<file path="config.mk">
export PLATFORM = asap7
export DESIGN_NAME = regfile_mp_flat
export DESIGN_NICKNAME = d
export VERILOG_FILES = /design/src/rtl/regfile_mp_if.sv /design/src/rtl/regfile_mp.sv /design/src/flat_wrapper.sv
export SDC_FILE = /design/constraint.sdc
export NUM_CORES = 2
export LEC_CHECK = 0
export ABC_AREA = 1
export BUFFER_PORTS_ARGS = -buffer_cell BUFx3_ASAP7_75t_R
export CORE_UTILIZATION = 45
export CORNER = WC
export DETAILED_ROUTE_END_ITERATION = 8
export GPL_TIMING_DRIVEN = 0
export PLACE_DENSITY = 0.75
export RECOVER_POWER = 25
export REMOVE_ABC_BUFFERS = 1
export SYNTH_ARGS = -nofsm -noshare
export SYNTH_HDL_FRONTEND = slang
export SYNTH_SLANG_ARGS = --single-unit
</file>
<file path="constraint.sdc">
# times in ps, capacitances in fF
create_clock -name clk -period 1720 [get_ports clk]
set_input_delay 258 -clock clk [delete_from_list [all_inputs] [get_ports clk]]
set_output_delay 258 -clock clk [all_outputs]
set_load 2 [all_outputs]
</file>
<file path="src/rtl/regfile_mp_if.sv">
`default_nettype none
// ============================================================================
// Module      : regfile_mp_if
// Description : Bundle of the register-file access signals: two write ports,
//               two combinational read ports, sequential-clear request and
//               the busy / conflict status flags.
// Modports    : master - drives requests, samples read data and status
//               slave  - the register file itself
// Revision    : 1.0 - initial release
// ============================================================================
interface regfile_mp_if #(
  parameter int DATA_W = 32,
  parameter int ADDR_W = 5
);
  logic              clear_req;
  logic              busy;
  logic              we0;
  logic              we1;
  logic [ADDR_W-1:0] waddr0;
  logic [ADDR_W-1:0] waddr1;
  logic [DATA_W-1:0] wdata0;
  logic [DATA_W-1:0] wdata1;
  logic [ADDR_W-1:0] raddr0;
  logic [ADDR_W-1:0] raddr1;
  logic [DATA_W-1:0] rdata0;
  logic [DATA_W-1:0] rdata1;
  logic              conflict;

  modport master (
    output clear_req, we0, we1, waddr0, waddr1, wdata0, wdata1, raddr0, raddr1,
    input  busy, rdata0, rdata1, conflict
  );

  modport slave (
    input  clear_req, we0, we1, waddr0, waddr1, wdata0, wdata1, raddr0, raddr1,
    output busy, rdata0, rdata1, conflict
  );
endinterface
`default_nettype wire

</file>
<file path="src/rtl/regfile_mp.sv">
`default_nettype none
// ============================================================================
// Module      : regfile_mp
// Description : 2**ADDR_W x DATA_W register file, two write ports (port 1 wins
//               on a same-address write), two combinational read ports, and a
//               sequential clear that zeroes one entry per cycle.
// Ports       : clk    - clock, rising edge
//               reset  - synchronous active-high reset
//               rf_if  - regfile_mp_if.slave access bundle
// Config      : RF_BYPASS_EN - when defined, reads forward same-cycle
//               committing write data (port 1 priority).
// Revision    : 1.0 - initial release
// ============================================================================
module regfile_mp #(
  parameter int DATA_W   = 32,
  parameter int ADDR_W   = 5,
  parameter int ZERO_REG = 1
) (
  input  wire           clk,
  input  wire           reset,
  regfile_mp_if.slave   rf_if
);

  localparam int DEPTH = 1 << ADDR_W;

  typedef enum logic [0:0] {
    S_IDLE  = 1'b0,
    S_CLEAR = 1'b1
  } state_t;

  state_t            state_q, state_d;
  logic [ADDR_W-1:0] idx_q, idx_d;
  logic              conflict_q, conflict_d;
  logic [DATA_W-1:0] mem_q [DEPTH];

  logic              is_idle;
  logic              wz0, wz1;
  logic              wr0_commit, wr1_commit;
  logic [DATA_W-1:0] arr_rd0, arr_rd1;

  assign is_idle = (state_q == S_IDLE);

  // Writes aimed at the hardwired zero entry are treated as no write at all,
  // so they neither store nor raise conflict.
  assign wz0 = (ZERO_REG != 0) && (rf_if.waddr0 == '0);
  assign wz1 = (ZERO_REG != 0) && (rf_if.waddr1 == '0);

  assign wr0_commit = rf_if.we0 && is_idle && !reset && !wz0;
  assign wr1_commit = rf_if.we1 && is_idle && !reset && !wz1;

  // ---------------------------------------------------------------- FSM
  always_ff @(posedge clk) begin
    if (reset) begin
      state_q    <= S_IDLE;
      idx_q      <= '0;
      conflict_q <= 1'b0;
    end else begin
      state_q    <= state_d;
      idx_q      <= idx_d;
      conflict_q <= conflict_d;
    end
  end

  always_comb begin
    state_d    = state_q;
    idx_d      = idx_q;
    conflict_d = wr0_commit && wr1_commit && (rf_if.waddr0 == rf_if.waddr1);
    case (state_q)
      S_IDLE: begin
        if (rf_if.clear_req) begin
          state_d = S_CLEAR;
          idx_d   = '0;
        end
      end
      S_CLEAR: begin
        idx_d = idx_q + ADDR_W'(1);
        if (idx_q == ADDR_W'(DEPTH - 1)) begin
          state_d = S_IDLE;
        end
      end
      default: begin
        state_d = S_IDLE;
      end
    endcase
  end

  // ---------------------------------------------------------------- storage
  // Port 1 is assigned last so it wins when both ports hit the same entry.
  always_ff @(posedge clk) begin
    if (reset) begin
      for (int i = 0; i < DEPTH; i++) begin
        mem_q[i] <= '0;
      end
    end else if (state_q == S_CLEAR) begin
      mem_q[idx_q] <= '0;
    end else begin
      if (wr0_commit) mem_q[rf_if.waddr0] <= rf_if.wdata0;
      if (wr1_commit) mem_q[rf_if.waddr1] <= rf_if.wdata1;
    end
  end

  // ---------------------------------------------------------------- reads
  if (ZERO_REG != 0) begin : g_zero_reg
    assign arr_rd0 = (rf_if.raddr0 == '0) ? '0 : mem_q[rf_if.raddr0];
    assign arr_rd1 = (rf_if.raddr1 == '0) ? '0 : mem_q[rf_if.raddr1];
  end else begin : g_plain_reg
    assign arr_rd0 = mem_q[rf_if.raddr0];
    assign arr_rd1 = mem_q[rf_if.raddr1];
  end

`ifdef RF_BYPASS_EN
  // The commit qualifiers already exclude CLEAR, reset and the zero entry.
  always_comb begin
    rf_if.rdata0 = arr_rd0;
    if (wr1_commit && (rf_if.waddr1 == rf_if.raddr0)) begin
      rf_if.rdata0 = rf_if.wdata1;
    end else if (wr0_commit && (rf_if.waddr0 == rf_if.raddr0)) begin
      rf_if.rdata0 = rf_if.wdata0;
    end
  end

  always_comb begin
    rf_if.rdata1 = arr_rd1;
    if (wr1_commit && (rf_if.waddr1 == rf_if.raddr1)) begin
      rf_if.rdata1 = rf_if.wdata1;
    end else if (wr0_commit && (rf_if.waddr0 == rf_if.raddr1)) begin
      rf_if.rdata1 = rf_if.wdata0;
    end
  end
`else
  assign rf_if.rdata0 = arr_rd0;
  assign rf_if.rdata1 = arr_rd1;
`endif

  assign rf_if.busy     = (state_q == S_CLEAR);
  assign rf_if.conflict = conflict_q;

endmodule
`default_nettype wire

</file>
<file path="src/flat_wrapper.sv">
// flat-port wrapper written by rule: the top's interface ports become plain ports
module regfile_mp_flat 
#(
  parameter int DATA_W   = 32,
  parameter int ADDR_W   = 5,
  parameter int ZERO_REG = 1
)
  (clk, reset, rf_if_clear_req, rf_if_we0, rf_if_we1, rf_if_waddr0, rf_if_waddr1, rf_if_wdata0, rf_if_wdata1, rf_if_raddr0, rf_if_raddr1, rf_if_busy, rf_if_rdata0, rf_if_rdata1, rf_if_conflict);
  regfile_mp_if #(.DATA_W(DATA_W), .ADDR_W(ADDR_W)) rf_if_i ();
  input  wire clk;
  input  wire reset;
  input wire logic [$bits(rf_if_i.clear_req)-1:0] rf_if_clear_req;
  input wire logic [$bits(rf_if_i.we0)-1:0] rf_if_we0;
  input wire logic [$bits(rf_if_i.we1)-1:0] rf_if_we1;
  input wire logic [$bits(rf_if_i.waddr0)-1:0] rf_if_waddr0;
  input wire logic [$bits(rf_if_i.waddr1)-1:0] rf_if_waddr1;
  input wire logic [$bits(rf_if_i.wdata0)-1:0] rf_if_wdata0;
  input wire logic [$bits(rf_if_i.wdata1)-1:0] rf_if_wdata1;
  input wire logic [$bits(rf_if_i.raddr0)-1:0] rf_if_raddr0;
  input wire logic [$bits(rf_if_i.raddr1)-1:0] rf_if_raddr1;
  output wire logic [$bits(rf_if_i.busy)-1:0] rf_if_busy;
  output wire logic [$bits(rf_if_i.rdata0)-1:0] rf_if_rdata0;
  output wire logic [$bits(rf_if_i.rdata1)-1:0] rf_if_rdata1;
  output wire logic [$bits(rf_if_i.conflict)-1:0] rf_if_conflict;
  assign rf_if_i.clear_req = rf_if_clear_req;
  assign rf_if_i.we0 = rf_if_we0;
  assign rf_if_i.we1 = rf_if_we1;
  assign rf_if_i.waddr0 = rf_if_waddr0;
  assign rf_if_i.waddr1 = rf_if_waddr1;
  assign rf_if_i.wdata0 = rf_if_wdata0;
  assign rf_if_i.wdata1 = rf_if_wdata1;
  assign rf_if_i.raddr0 = rf_if_raddr0;
  assign rf_if_i.raddr1 = rf_if_raddr1;
  assign rf_if_busy = rf_if_i.busy;
  assign rf_if_rdata0 = rf_if_i.rdata0;
  assign rf_if_rdata1 = rf_if_i.rdata1;
  assign rf_if_conflict = rf_if_i.conflict;
  regfile_mp #(.DATA_W(DATA_W), .ADDR_W(ADDR_W), .ZERO_REG(ZERO_REG)) u_core (.clk(clk), .reset(reset), .rf_if(rf_if_i));
endmodule
</file>
Word level (Yosys, flattened, before mapping)

Memory sizes are Yosys's and may differ from the RTL's.
Cells that the tools add are included.

Add/sub/neg operators: 1
Eq/ne operators: 3
Mux-type cells: 29
Bitwise logic cells: 1
Reduce and logical (&&, ||, !) cells: 18

Operator list:

| operator              | number |
|---|---|
| $mux W32              | 5 |
| $reduce_or A32 Y1     | 3 |
| $logic_not A5 Y1      | 4 |
| $mux W5               | 4 |
| $mux W1               | 18 |
| $pmux W5 S2           | 1 |
| $logic_and A1 B1 Y1   | 8 |
| $add A5 B1 Y5 const B | 1 |
| $eq A5 B5 Y1          | 1 |
| $eq A5 B5 Y1 const B  | 1 |
| $logic_not A1 Y1      | 3 |
| $ne A2 B2 Y1 const B  | 1 |
| $pmux W1 S2           | 1 |
| $not A1 Y1            | 1 |

Register bits: 7
RAM bits: 1024
Output and inout port bits: 66
Logic and storage cells: 56
Memories: 1

Memories:

| memory       | words | bits a word | rd ports | clocked after memory_dff | wr ports | RTL line         | source |
|---|---|---|---|---|---|---|---|
| u_core.mem_q | 32    | 32          | 2        | 0                        | 32       | regfile_mp.sv:34 | `logic [DATA_W-1:0] mem_q [DEPTH];` |

Longest topological paths before layout

Word-level depth: 10
Mapped depth: 14
Depth with buffers taken out: 11

Least setup slack after synthesis

No wires, ideal clock.

Path type: input port to output port
Start: input rf_if_raddr0[0]
End: output rf_if_rdata0[0]
Arrival time: 656.8 ps
Setup slack: 805.2 ps
Stages: 11
Cell sequence: BUFx2 INVx1 BUFx2 BUFx2 BUFx2 NAND2x1 AO32x1 NAND2x1 AOI21x1 OAI21x1 OAI21x1

Longest elaborated chain between the ends: 2
Elaborated cells between the ends (all ways): 3

Ends and longest elaborated chain:

| what                                                | RTL line           | source |
|---|---|---|
| start: declaration                                  | flat_wrapper.sv:19 | `input wire logic [$bits(rf_if_i.raddr0)-1:0] rf_if_raddr0;` |
| $mem_v2 Z32 W32 or $logic_not A5 Y1 (tied branches) | -                  |  |
| $mux W32 (*)                                        | regfile_mp.sv:104  | `assign arr_rd0 = (rf_if.raddr0 == '0) ? '0 : mem_q[rf_if.raddr0];` |
| end: declaration                                    | flat_wrapper.sv:22 | `output wire logic [$bits(rf_if_i.rdata0)-1:0] rf_if_rdata0;` |

Every way passes the cells marked *; elsewhere a longest branch is shown, timed or not.

Final worst setup path

Start: input rf_if_raddr1[0]
End: output rf_if_rdata1[27]

Longest elaborated chain between the ends: 2
Elaborated cells between the ends (all ways): 3

Ends and longest elaborated chain:

| what                                                | RTL line           | source |
|---|---|---|
| start: declaration                                  | flat_wrapper.sv:20 | `input wire logic [$bits(rf_if_i.raddr1)-1:0] rf_if_raddr1;` |
| $mem_v2 Z32 W32 or $logic_not A5 Y1 (tied branches) | -                  |  |
| $mux W32 (*)                                        | regfile_mp.sv:105  | `assign arr_rd1 = (rf_if.raddr1 == '0) ? '0 : mem_q[rf_if.raddr1];` |
| end: declaration                                    | flat_wrapper.sv:23 | `output wire logic [$bits(rf_if_i.rdata1)-1:0] rf_if_rdata1;` |

Marks and branches as above.

==> results.toml <==
[logic_synthesis]
asyncSetResetFlopFracSynth = 0
synth_cell_types = 38
synth.yosys.seq_area_share = 0.246
syn_inst = 10900
dominantRegCellSynth = "DFFHQNx1"
yosysWarnings = 1
synth_seq_cells = 999
syn_avg_cell_area_um2 = 0.109
syn-cell-area_um2 = 1190

[cells_and_area]
drive_above_1_share = 0.267
num-fill-cells = 11800
final_net_count = 11000
n_antenna_cell = 0
fin_area_um2 = 1310
synthToLayoutAreaGrowth_pct = 10.2

[hold_path]
worst_hold_path_type = "flip-flop to flip-flop"

[cts]
cts_resized = 0
numCtsBuffers = 56
clock_latency_ps = 137
clock_tree.root_cell = "BUFx16f"
clkSlewWorstSetupHoldPaths_ps = 24
clock_sink_count = 999
h-tree-depth = 2
tritoncts = "built"
cts_buffer_depth = 3
cts-hold-fix-buffers = 0
postcts_setup_bufs = 0

[grt]
maximum_number_of_pins_on_one_net_before_global_route_repair = 90
gr-total-overflow = 0
first_global_vias = 90300
grt_pass1_wl_um = 59600
grt_usage = 0.175

[critical_path]
timing_worst_setup_path_type = "input port to output port"
startpoint_type = "input port"
worst-endpoint-required_ps = 1462
critical_path.max_fanout = 67
worst_setup_path_end_kind = "output port"
arrival_ps = 1287

[timing]
max_slew.worst_pin.slew_ps = 350
finalCritPeriodShare = 0.898
timing.max_slew.rel_slack = -0.0932
final_setup_viols = 0
hold_ws_ps = 77.3
max_freq_mhz = 647
timing_max_transition_violations_final = 43
grt_setup_unrepaired = "no"
setup_total_negative_slack_ps = 0
timing.final.hold_violations = 0
period_needed_ps = 1545
fin_skew_ps = 13.4

[routing]
drt_pass1_iterations = 5
route.vias.total = 105000
viasPerCell = 9.08
drt_drc_violations_left = 0
detail_route.wirelength_um = 43200
post_drt_wl_per_cell_um = 3.75
drt_iter0_markers = 2123
antenna_left = 0

[die]
fp.dieH_um = 53.3
die_x_um = 53.3
core-area_um2 = 2620
design.die.area_um2 = 2840
rows = 189
ios = 155
initial_utilization = 0.453

[power_and_ir_drop]
totalPowerFinal_mw = 1.40
seqPwrFrac = 0.402
p_leak_nw = 19100
p_clk_frac = 0.361
netSwitchingPower_mw = 0.399
relative_contribution_of_combinational_cells_to_total_power = 0.237
swShare = 0.286
vdd_drop_max_uv = 1030
internal-power_mw = 0.978
power.density_nw_per_um2 = 1070

[status]
violations = "slew limit"
run_status = "finished with violations"

[place]
detailed_place_hpwl_um = 32400
placedInstanceArea_um2 = 1280
place.gp.congestion = 0.585
placement.io_buffers = 154

[job]
max_cap_violations = 0
[state kept, by name (all words and copies together), names as in the netlist]
| register | count |
|---|---|
| u_core.rf_if.busy | 1 |
| u_core.mem_q | 992 |
| u_core.rf_if.conflict | 1 |
| u_core.idx_q | 5 |
[cells in the mapped netlist (all sizes together) (32+ instances only)]
cell type / instances / area share
NAND2: 1617 / 0.12
AOI21: 1366 / 0.13
NOR2: 1290 / 0.095
BUF: 1008 / 0.066
DFFHQN: 999 / 0.25
AO21: 919 / 0.068
OA21: 883 / 0.076
INV: 858 / 0.032
AND2: 642 / 0.047
OAI21: 448 / 0.044
AND3: 423 / 0.031
OR2: 187 / 0.014
OA211: 86 / 0.0085
AO32: 64 / 0.0063
OR3: 32 / 0.0024
[worst max-delay path: stages]
cell	delay (ps)
BUFx12	41
BUFx24	64
BUFx24	78
BUFx24	73
INVx4	87
BUFx16f	62
BUFx16f	50
NOR2x1	72
BUFx6f	66
INVx2	53
BUFx12f	48
OA211x2	52
AOI21x1	15
AO21x1	42
OAI21x1	22
BUFx3	36
[power groups by stage]
stage / Combinational (mW) / Clock [mW] / Sequential [mW]
floorplan: 0.228 / 0 / 0.579
global placement: 0.356 / 0 / 0.580
detailed placement: 0.321 / 0 / 0.580
CTS: 0.322 / 0.496 / 0.562
global route: 0.335 / 0.512 / 0.562
finish: 0.330 / 0.505 / 0.562
[logic make-up after synthesis]
kind of cell,share of synthesized area
buffers and inverters,0.0979
and+or+nand+nor,0.313
AOI/OAI and AO/OA,0.344
xor gates and xnor gates,0.000270
DFF,0.246
[metal layers]
metal / routed length, um / share of wire / GRT usage / up-vias
M7: 126 / 0.0029 / 0.00484 / -
M1: - / - / - / 35500
M6: 69 / 0.0016 / 0.000584 / 31
M5: 3410 / 0.079 / 0.0812 / 90
M2: 10700 / 0.25 / 0.342 / 55500
M4: 8080 / 0.19 / 0.0649 / 2096
M3: 20900 / 0.48 / 0.365 / 11500
[per-stage QoR]
stage / util / instances / worst slack (ps)
floorplan: - / 9881 / -2700
global placement: 0.435 / 10600 / -6056
detailed placement: 0.489 / 11400 / 305
CTS: 0.500 / 11500 / 297
global route: 0.499 / 11500 / 198
finish: 0.499 / 11500 / 175
[final timing paths]
kind                             start  slack [ps]                   end  depth (start not counted)
setup / recovery       rf_if_raddr1[0]         175      rf_if_rdata1[27]                         16
hold / removal    u_core.mem_q[28][22]          77  u_core.mem_q[28][22]                          1
setup reg to reg     u_core.rf_if.busy         642    u_core.mem_q[1][5]                         16
hold reg to reg   u_core.mem_q[28][22]          77  u_core.mem_q[28][22]                          1
[cells in the final DEF, fill, tap and decap left out, types with 14 or more instances in the layout]
master	n
BUFx10	14
DFFHQNx1	999
OAI21x1	448
INVx2	17
BUFx3	144
AO21x1	917
OA21x2	883
BUFx24	83
BUFx2	88
BUFx6f	594
OR3x1	32
BUFx4f	18
AND2x2	642
OR2x2	187
AO32x1	64
BUFx12f	31
NAND2x1	1604
NOR2x1	1290
INVx1	825
AND3x1	423
AOI21x1	1366
OA211x2	86
BUFx12	28
BUFx16f	60
AOI221x1	16
[cell type report]
| type | count | area, um2 | area share |
|---|---|---|---|
| Clock inverter | 10 | 1.17 | 0.000893 |
| Timing Repair Buffer | 970 | 152 | 0.117 |
| Clock buffer | 93 | 28.9 | 0.0221 |
| Multi-Input combinational cell | 8024 | 778 | 0.595 |
| Sequential cell | 999 | 291 | 0.223 |
| Tap cell | 569 | 16.6 | 0.0127 |
| Inverter | 858 | 38.4 | 0.0294 |
(Power assumes the default switching activity.)
